[config.mk]
export PLATFORM = ihp-sg13g2
export DESIGN_NAME = pc_next_unit
export DESIGN_NICKNAME = d
export VERILOG_FILES = /design/src/rtl/pc_next_unit.sv
export SDC_FILE = /design/constraint.sdc
export NUM_CORES = 1
export LEC_CHECK = 0
export BUFFER_PORTS_ARGS = -buffer_cell sg13g2_buf_2
export CORE_AREA = 20 20 192 195
export DETAILED_ROUTE_END_ITERATION = 7
export DIE_AREA = 0 0 212 215
export GPL_ROUTABILITY_DRIVEN = 0
export GPL_TIMING_DRIVEN = 0
export PLACE_DENSITY = 0.67
export RECOVER_POWER = 100
export REMOVE_ABC_BUFFERS = 1
export SYNTH_ARGS = -nofsm -noshare
export SYNTH_HDL_FRONTEND = slang
export SYNTH_SLANG_ARGS = --single-unit
[constraint.sdc]
create_clock -name clk -period 3.4 [get_ports clk]
set_input_delay 0.51 -clock clk [delete_from_list [all_inputs] [get_ports clk]]
set_output_delay 0.51 -clock clk [all_outputs]
set_load 0.02 [all_outputs]
[src/rtl/pc_next_unit.sv]
// Program-counter stage: sequential fetch, stall/wait-state holds, and branch/jump
// redirects, including redirects parked while instruction memory is busy.
// Optional macro PC_REDIRECT_COUNT_EN adds a saturating redirect_cnt output.
module pc_next_unit #(
  parameter logic [31:0] RESET_VECTOR = 32'h0000_0000,
  parameter int          PC_STEP      = 4
) (
  input  logic        clk,
  input  logic        reset,
  input  logic        stall,
  input  logic        imem_busy,
  input  logic        branch_taken,
  input  logic [31:0] offset_ext,
  input  logic        jump,
  input  logic [25:0] jump_target,
  output logic [31:0] pc,
  output logic [31:0] pc_plus4,
  output logic        fetch_valid,
  output logic        flush
`ifdef PC_REDIRECT_COUNT_EN
  ,
  output logic [15:0] redirect_cnt
`endif
);

  typedef enum logic [1:0] {BOOT, RUN, PENDING} state_t;

  // Handshake: there is no ready/valid pair here; imem_busy acts as the
  // memory's "not ready", and fetch_valid is only asserted in RUN while ready.
  state_t      state;
  state_t      state_next;
  logic [31:0] pc_next;
  logic [31:0] pend_target;
  logic [31:0] pend_next;
  logic [31:0] off_scaled;
  logic [31:0] branch_target;
  logic [31:0] jump_addr;
  logic [31:0] target;
  logic        redirect;
  logic        flush_next;

  assign pc_plus4      = pc + 32'(PC_STEP);
  assign off_scaled    = offset_ext << 2;
  assign branch_target = pc_plus4 + off_scaled;
  assign jump_addr     = {pc_plus4[31:28], jump_target, 2'b00};
  assign target        = jump ? jump_addr : branch_target;
  assign redirect      = jump | branch_taken;
  assign fetch_valid   = (state == RUN) & ~imem_busy & ~reset;

  always_comb begin
    state_next = state;
    pc_next    = pc;
    pend_next  = pend_target;
    flush_next = 1'b0;
    case (state)
      BOOT: state_next = RUN;
      RUN: begin
        if (redirect && !imem_busy) begin
          pc_next    = target;
          flush_next = 1'b1;
        end else if (redirect) begin
          pend_next  = target;
          state_next = PENDING;
        end else if (!(stall || imem_busy)) begin
          pc_next = pc_plus4;
        end
      end
      PENDING: begin
        // The parked redirect wins over any later one and ignores stall.
        if (!imem_busy) begin
          pc_next    = pend_target;
          flush_next = 1'b1;
          state_next = RUN;
        end
      end
      default: state_next = BOOT;
    endcase
  end

  always_ff @(posedge clk) begin
    if (reset) begin
      state       <= BOOT;
      pc          <= RESET_VECTOR;
      pend_target <= 32'h0000_0000;
      flush       <= 1'b0;
    end else begin
      state       <= state_next;
      pc          <= pc_next;
      pend_target <= pend_next;
      flush       <= flush_next;
    end
  end

`ifdef PC_REDIRECT_COUNT_EN
  always_ff @(posedge clk) begin
    if (reset) begin
      redirect_cnt <= 16'h0000;
    end else if (flush_next && (redirect_cnt != 16'hFFFF)) begin
      redirect_cnt <= redirect_cnt + 16'h0001;
    end
  end
`endif

endmodule

==> results.json, run 1 <==
{
  "cp_max_fo": 8,
  "placed_area_um2": 14200,
  "synthFlopType": "dfrbpq_1",
  "violations": "fanout limit",
  "worstPathCellList": "buf_8 > buf_2 > and3_2 > a221oi_1 > a21o_1 > a221oi_1 > o21ai_1 > a21o_1 > o21ai_1 > buf_4 > a21oi_2 > a221oi_1 > buf_2 > buf_1 > nor2_1 > a21oi_2 > or3_1 > a21oi_2 > nor2_2 > buf_4 > mux4_1 > and3_1",
  "first_pass_iters": 4,
  "cts_tree": "built",
  "vdd_drop_max_v": 0.00628,
  "hp-class": "reg -> reg",
  "chipHeight_um": 215,
  "cts_buffers": 17,
  "nets": 1396,
  "fin_area_um2": 15700,
  "cts_max_level": 4,
  "worstPathRequired_ns": 3.58,
  "synth_common_cells": "139 x nor2_1, 120 x nand2_1, 96 x a21oi_1, 93 x o21ai_1, 72 x xnor2_1",
  "nWellTaps": 0,
  "period_needed_ns": 3.27,
  "coreArea_um2": 29200,
  "arrival_ns": 3.45,
  "grt_overflow_total": 0,
  "synth_area_um2": 13100,
  "rsz0062_at_grt": "yes",
  "cp-start-kind": "flip-flop",
  "synth.area.top_cells": "dfrbpq_1 25%, xnor2_1 8.0%, nor2_1 7.7%",
  "grt_pass1_wl_um": 51300,
  "cap_violations": 0,
  "finalCritPeriodShare": 0.963,
  "yosysTopAreaCell": "dfrbpq_1",
  "rows": 45,
  "final_hold_viol_count": 0,
  "vias_per_cell": 5.89,
  "wl_um": 33800,
  "worstMarginPinSlew_ns": 0.330,
  "synth_warnings": 1,
  "drt-metal2-wl_um": 17800,
  "cp.buffers_inverters": 6,
  "grt_util_all_layers": 0.0967,
  "place.port_buffers": 127,
  "yosysMostFrequentCell": "nor2_1",
  "hpwl_um": 26300,
  "avgSynthCellArea_um2": 12.4,
  "clkTransAtPathRegs_ns": 0.03,
  "vias": 7907,
  "grt_pass1_vias": 7761,
  "setup.worst_path.class": "reg -> reg",
  "grt_max_degree": 17,
  "root_buffer": "buf_8",
  "p_per_area_nw_per_um2": 174,
  "wl_metal4_um": 1080,
  "crit_family": "compound AO/OA/AOI/OAI gates",
  "synth_top_area_share": 0.251,
  "start_util": 0.448,
  "pin_count": 130,
  "post-route-util": 0.537,
  "antenna_found_initial": 0,
  "die_area_um2": 45600,
  "drive_gt1_frac": 0.141,
  "drv_fanout": 1,
  "syn_inst": 1058,
  "die_x_um": 212,
  "skew_ns": 0.00586,
  "clk-insertion-delay-late_ns": 0.30,
  "fmax_mhz": 305,
  "antenna_cells": 0,
  "wl_per_cell_um": 25.2,
  "cp-end-kind": "flip-flop",
  "clockBufferDepth": 2,
  "dr_wl_metal3_um": 14900,
  "synth-seq-cells": 67,
  "cp_slowest_cell": "a221oi_1",
  "drt_iter0_drc": 366,
  "p_leak_nw": 908,
  "yosysSeqAreaShare": 0.251,
  "status": "complete, but fails checks",
  "critical_path.max_stage_delay_ns": 0.23,
  "drcViolationCount": 0,
  "antenna_left": 0,
  "relSlewSlack": 0.868,
  "syn_to_final_growth_pct": 20.0,
  "slew_violations": 0,
  "cts.sinks": 67,
  "dp_cells": 1245,
  "final_cell_count_no_fill": 1343,
  "finalSetupViolCount": 0,
  "synthDistinctLibCells": 43
}
worst min-delay path: stages, from the launching register on:
cell      delay [ns]
dfrbpq_1        0.17
nand2_1         0.04
a21oi_1         0.05
report_power, final:
| group | internal (mW) | switching, mW |
|---|---|---|
| sequential | 1.13 | 0.0255 |
| clock | 0.715 | 0.304 |
| combinational | 0.217 | 0.337 |
path summary, 6_finish.rpt:
kind / startpoint / to / slack (ns) / cells past startpoint
hold / removal: pend_target[0]$_SDFFE_PP0P_ / pend_target[0]$_SDFFE_PP0P_ / 0.30 / 2
hold reg to reg: pend_target[0]$_SDFFE_PP0P_ / pend_target[0]$_SDFFE_PP0P_ / 0.30 / 2
setup / recovery: pc[2]$_SDFFE_PP0P_ / pc[30]$_SDFFE_PP0P_ / 0.13 / 22
setup reg to reg: pc[2]$_SDFFE_PP0P_ / pc[30]$_SDFFE_PP0P_ / 0.13 / 22
state kept, by name (all words and copies together) (netlist names):
| name | cells |
|---|---|
| flush | 1 |
| pc | 32 |
| pend_target | 32 |
| state | 2 |
cells in the final DEF (no fill, tap or decap), types with 11 or more instances in the layout:
master    Yosys  final
mux2_1       18     18
nand2b_1     25     25
nand2_1     120    120
tiehi         1     67
nor2_1      139    136
dfrbpq_1     67     61
nand3_1      38     38
o21ai_1      93     93
inv_1        54     66
and3_1       12     11
a21oi_1      96     93
a221oi_1     25     25
buf_1        64    164
or2_1        13     13
nor3_1       55     52
xnor2_1      72     72
a21o_1       14     14
buf_16        5     16
nand4_1      11     11
and2_1       12     11
xor2_1       16     16
buf_2         4    113
a22oi_1      12     12
timing repair:
item | 4_1_cts | 5_1_grt
hold buffers | 0 | 0
setup buffers | 30 | 44
resized for setup | 8 | 40
pin swaps | 13 | 43
endpoints found under the setup margin | 21 | 25
logic make-up (layout without fill, tap and decap cells):
| kind of cell | Yosys count | in the layout | share of synthesized area |
|---|---|---|---|
| AOI/OAI and AO/OA | 245 | 245 | 0.188 |
| xor gates and xnor gates | 88 | 88 | 0.0976 |
| buffers and inverters | 158 | 377 | 0.118 |
| DFF | 67 | 67 | 0.251 |
| muxes | 19 | 19 | 0.0279 |
| other | 1 | 67 | 0.000555 |
| and+or+nand+nor | 480 | 480 | 0.317 |
through the flow:
stage	TNS (ns)	hold WS [ns]	total power [mW]	setup slack, ns
2_1_floorplan	0	0.267	1.49	0.0408
3_3_place_gp	-10.42	0.284	1.66	-0.715
3_5_place_dp	-5.00	0.290	1.69	-0.516
4_1_cts	0	0.299	2.71	0.00335
5_1_grt	-0.233	0.311	2.83	-0.0573
6_report	0	0.297	2.73	0.125
layout make-up:
| class | instances | area, um2 |
|---|---|---|
| fillers | 1794 | 13500 |
| multi-input cells | 832 | 8330 |
| flip-flops and latches | 67 | 3290 |
| tie cells | 67 | 486 |
| clock buffers | 17 | 749 |
| clock inverters | 13 | 70.8 |
| inverters | 58 | 328 |
| repair buffers | 289 | 2440 |
routing by layer:
metal / global-route usage / vias up / share of wire
Metal3: 0.151 / 177 / 0.44
Metal2: 0.244 / 3605 / 0.53
Metal5: 0 / - / 0.00056
Metal4: 0.00267 / 2 / 0.032
Metal1: - / 4123 / -
Note: power is estimated with default switching activity, not from simulation.
==> run 2: changes to the inputs <==
- CELL_PAD_IN_SITES_DETAIL_PLACEMENT: unset -> 2
- CELL_PAD_IN_SITES_GLOBAL_PLACEMENT: unset -> 2
- CORE_AREA: 20 20 192 195 -> 20 20 212 215
- DIE_AREA: 0 0 212 215 -> 0 0 232 235
- PLACE_DENSITY: 0.67 -> 0.84
==> run 2 against run 1 <==
  * The flow still finishes with violations (fanout limit)
  * Design area up 2.9%
  * Sequential share of layout area down 0.54 points
  * Fmax down 2.9%
  * Worst hold slack better by 0.0084 ns
  * Sequential power about the same
  * Utilization down 9.1 points
  * Critical path depth up 2
  * Clock power about the same
  * Critical path type unchanged
  * Largest power group unchanged
==> results.json, run 2 (synthesis results as in run 1) <==
{
  "cp_slowest_cell": "or4_2",
  "nWellTaps": 0,
  "first_pass_iters": 5,
  "cts_max_level": 4,
  "violations": "fanout limit",
  "start_util": 0.362,
  "worstPathCellList": "buf_8 > buf_8 > and4_2 > mux2_1 > o21ai_1 > a221oi_1 > buf_1 > buf_1 > nor3_2 > a21o_2 > o21ai_1 > buf_4 > buf_1 > a221oi_1 > a21oi_2 > o21ai_1 > a22oi_1 > or4_2 > nor2_2 > buf_1 > nor3_1 > a21oi_1 > nand3_1 > a221oi_1",
  "reg_top3": "pc (32), pend_target (32), state (2)",
  "worstMarginPinSlew_ns": 0.341,
  "relSlewSlack": 0.864,
  "rows": 50,
  "p_leak_nw": 1290,
  "antenna_left": 0,
  "placed_area_um2": 14200,
  "cap_violations": 0,
  "final_cell_mix": "198 x buf_1, 133 x nor2_1, 120 x nand2_1",
  "cts.sinks": 67,
  "wl_um": 47800,
  "cp_max_fo": 5,
  "worstHoldEndpoint": "pend_target[11]$_SDFFE_PP0P_",
  "rsz0062_at_grt": "yes",
  "ctsHoldBuffers": 0,
  "chipHeight_um": 235,
  "worstPathRequired_ns": 3.54,
  "clockBufferDepth": 2,
  "hp-start": "pend_target[11]$_SDFFE_PP0P_",
  "slew_violations": 0,
  "fin_area_um2": 16200,
  "hp-class": "reg -> reg",
  "drv_fanout": 1,
  "vias": 8801,
  "hpwl_um": 32500,
  "cp.buffers_inverters": 7,
  "grt_pass1_wl_um": 66700,
  "grt_overflow_total": 0,
  "final_common_cell": "buf_1",
  "final_hold_viol_count": 0,
  "finalSetupViolCount": 0,
  "holdPathStages": 2,
  "crit_family": "compound AO/OA/AOI/OAI gates",
  "antenna_cells": 0,
  "root_buffer": "buf_8",
  "coreArea_um2": 36200,
  "arrival_ns": 3.51,
  "critical_path.max_stage_delay_ns": 0.30,
  "reg2reg_slack_ns": 0.03,
  "syn_to_final_growth_pct": 23.5,
  "cts_tree": "built",
  "antenna_found_initial": 0,
  "vdd_drop_max_v": 0.00582,
  "nets": 1437,
  "skew_ns": 0.00687,
  "pin_count": 130,
  "reg2reg_to": "pc[29]$_SDFFE_PP0P_",
  "setup.worst_path.class": "reg -> reg",
  "clkTransAtPathRegs_ns": 0.03,
  "status": "complete, but fails checks",
  "wl_per_cell_um": 34.5,
  "p_per_area_nw_per_um2": 176,
  "cts_buffers": 17,
  "grt_util_all_layers": 0.106,
  "ff2ff_path_depth": 24,
  "place.port_buffers": 127,
  "grt_pass1_vias": 8872,
  "period_needed_ns": 3.37,
  "cp-start-kind": "flip-flop",
  "cp_common_cell": "buf_1",
  "drcViolationCount": 0,
  "finalCritPeriodShare": 0.992,
  "vias_per_cell": 6.36,
  "die_area_um2": 54500,
  "cp-end-kind": "flip-flop",
  "grt_max_degree": 17,
  "total_power_mw": 2.85,
  "die_x_um": 232,
  "drt_iter0_drc": 567,
  "reg2reg_from": "pc[2]$_SDFFE_PP0P_",
  "drive_gt1_frac": 0.154,
  "clk-insertion-delay-late_ns": 0.30,
  "fmax_mhz": 296
}
## run 2: area by class of cell
class,instances,area (um2)
inverters,58,328
flip-flops and latches,67,3300
repair buffers,330,2840
multi-input cells,832,8380
tie cells,67,486
fillers,2602,20000
clock inverters,13,70.8
clock buffers,17,749
## run 2: worst max-delay path by stage
stage | start | end | cells after the start
floorplan | pc[7]$_SDFFE_PP0P_ | pend_target[30]$_SDFFE_PP0P_ | 17
global placement | pc[2]$_SDFFE_PP0P_ | pc[31]$_SDFFE_PP0P_ | 18
detailed placement | pc[2]$_SDFFE_PP0P_ | pc[31]$_SDFFE_PP0P_ | 19
CTS | pc[10]$_SDFFE_PP0P_ | pc[28]$_SDFFE_PP0P_ | 22
global route | pc[5]$_SDFFE_PP0P_ | pc[31]$_SDFFE_PP0P_ | 22
finish | pc[2]$_SDFFE_PP0P_ | pc[29]$_SDFFE_PP0P_ | 24
## run 2: metal layers
metal | track usage | routed length, um | up-vias
Metal5 | 0 | 64 | -
Metal4 | 0.000645 | 2290 | 8
Metal3 | 0.158 | 19300 | 295
Metal2 | 0.277 | 26100 | 4284
Metal1 | - | - | 4214
## run 2: tightest hold or removal path: stages, from the launching register on
cell      delay [ns]
dfrbpq_1        0.18
nand2_1         0.04
a21oi_1         0.05
## run 2: stage by stage
step,hold WS (ns),instances,setup TNS [ns],util,worst slack [ns]
finish,0.305,1384,0,0.447,0.0272
global route,0.327,1384,-1.72,0.447,-0.190
CTS,0.305,1332,0,0.429,0.00575
detailed placement,0.293,1244,-7.67,0.392,-0.657
global placement,0.282,1151,-14.30,0.373,-0.856
floorplan,0.267,1024,0,-,0.0408
## run 2: where the power goes
part	switching, mW	internal [mW]
combinational	0.403	0.239
sequential	0.0286	1.13
clock	0.333	0.715
## run 2: timing repair
action / in CTS / in global routing
pin swaps: 20 / 58
endpoints found under the setup margin: 27 / 20
setup buffers: 60 / 61
resized for setup: 24 / 53
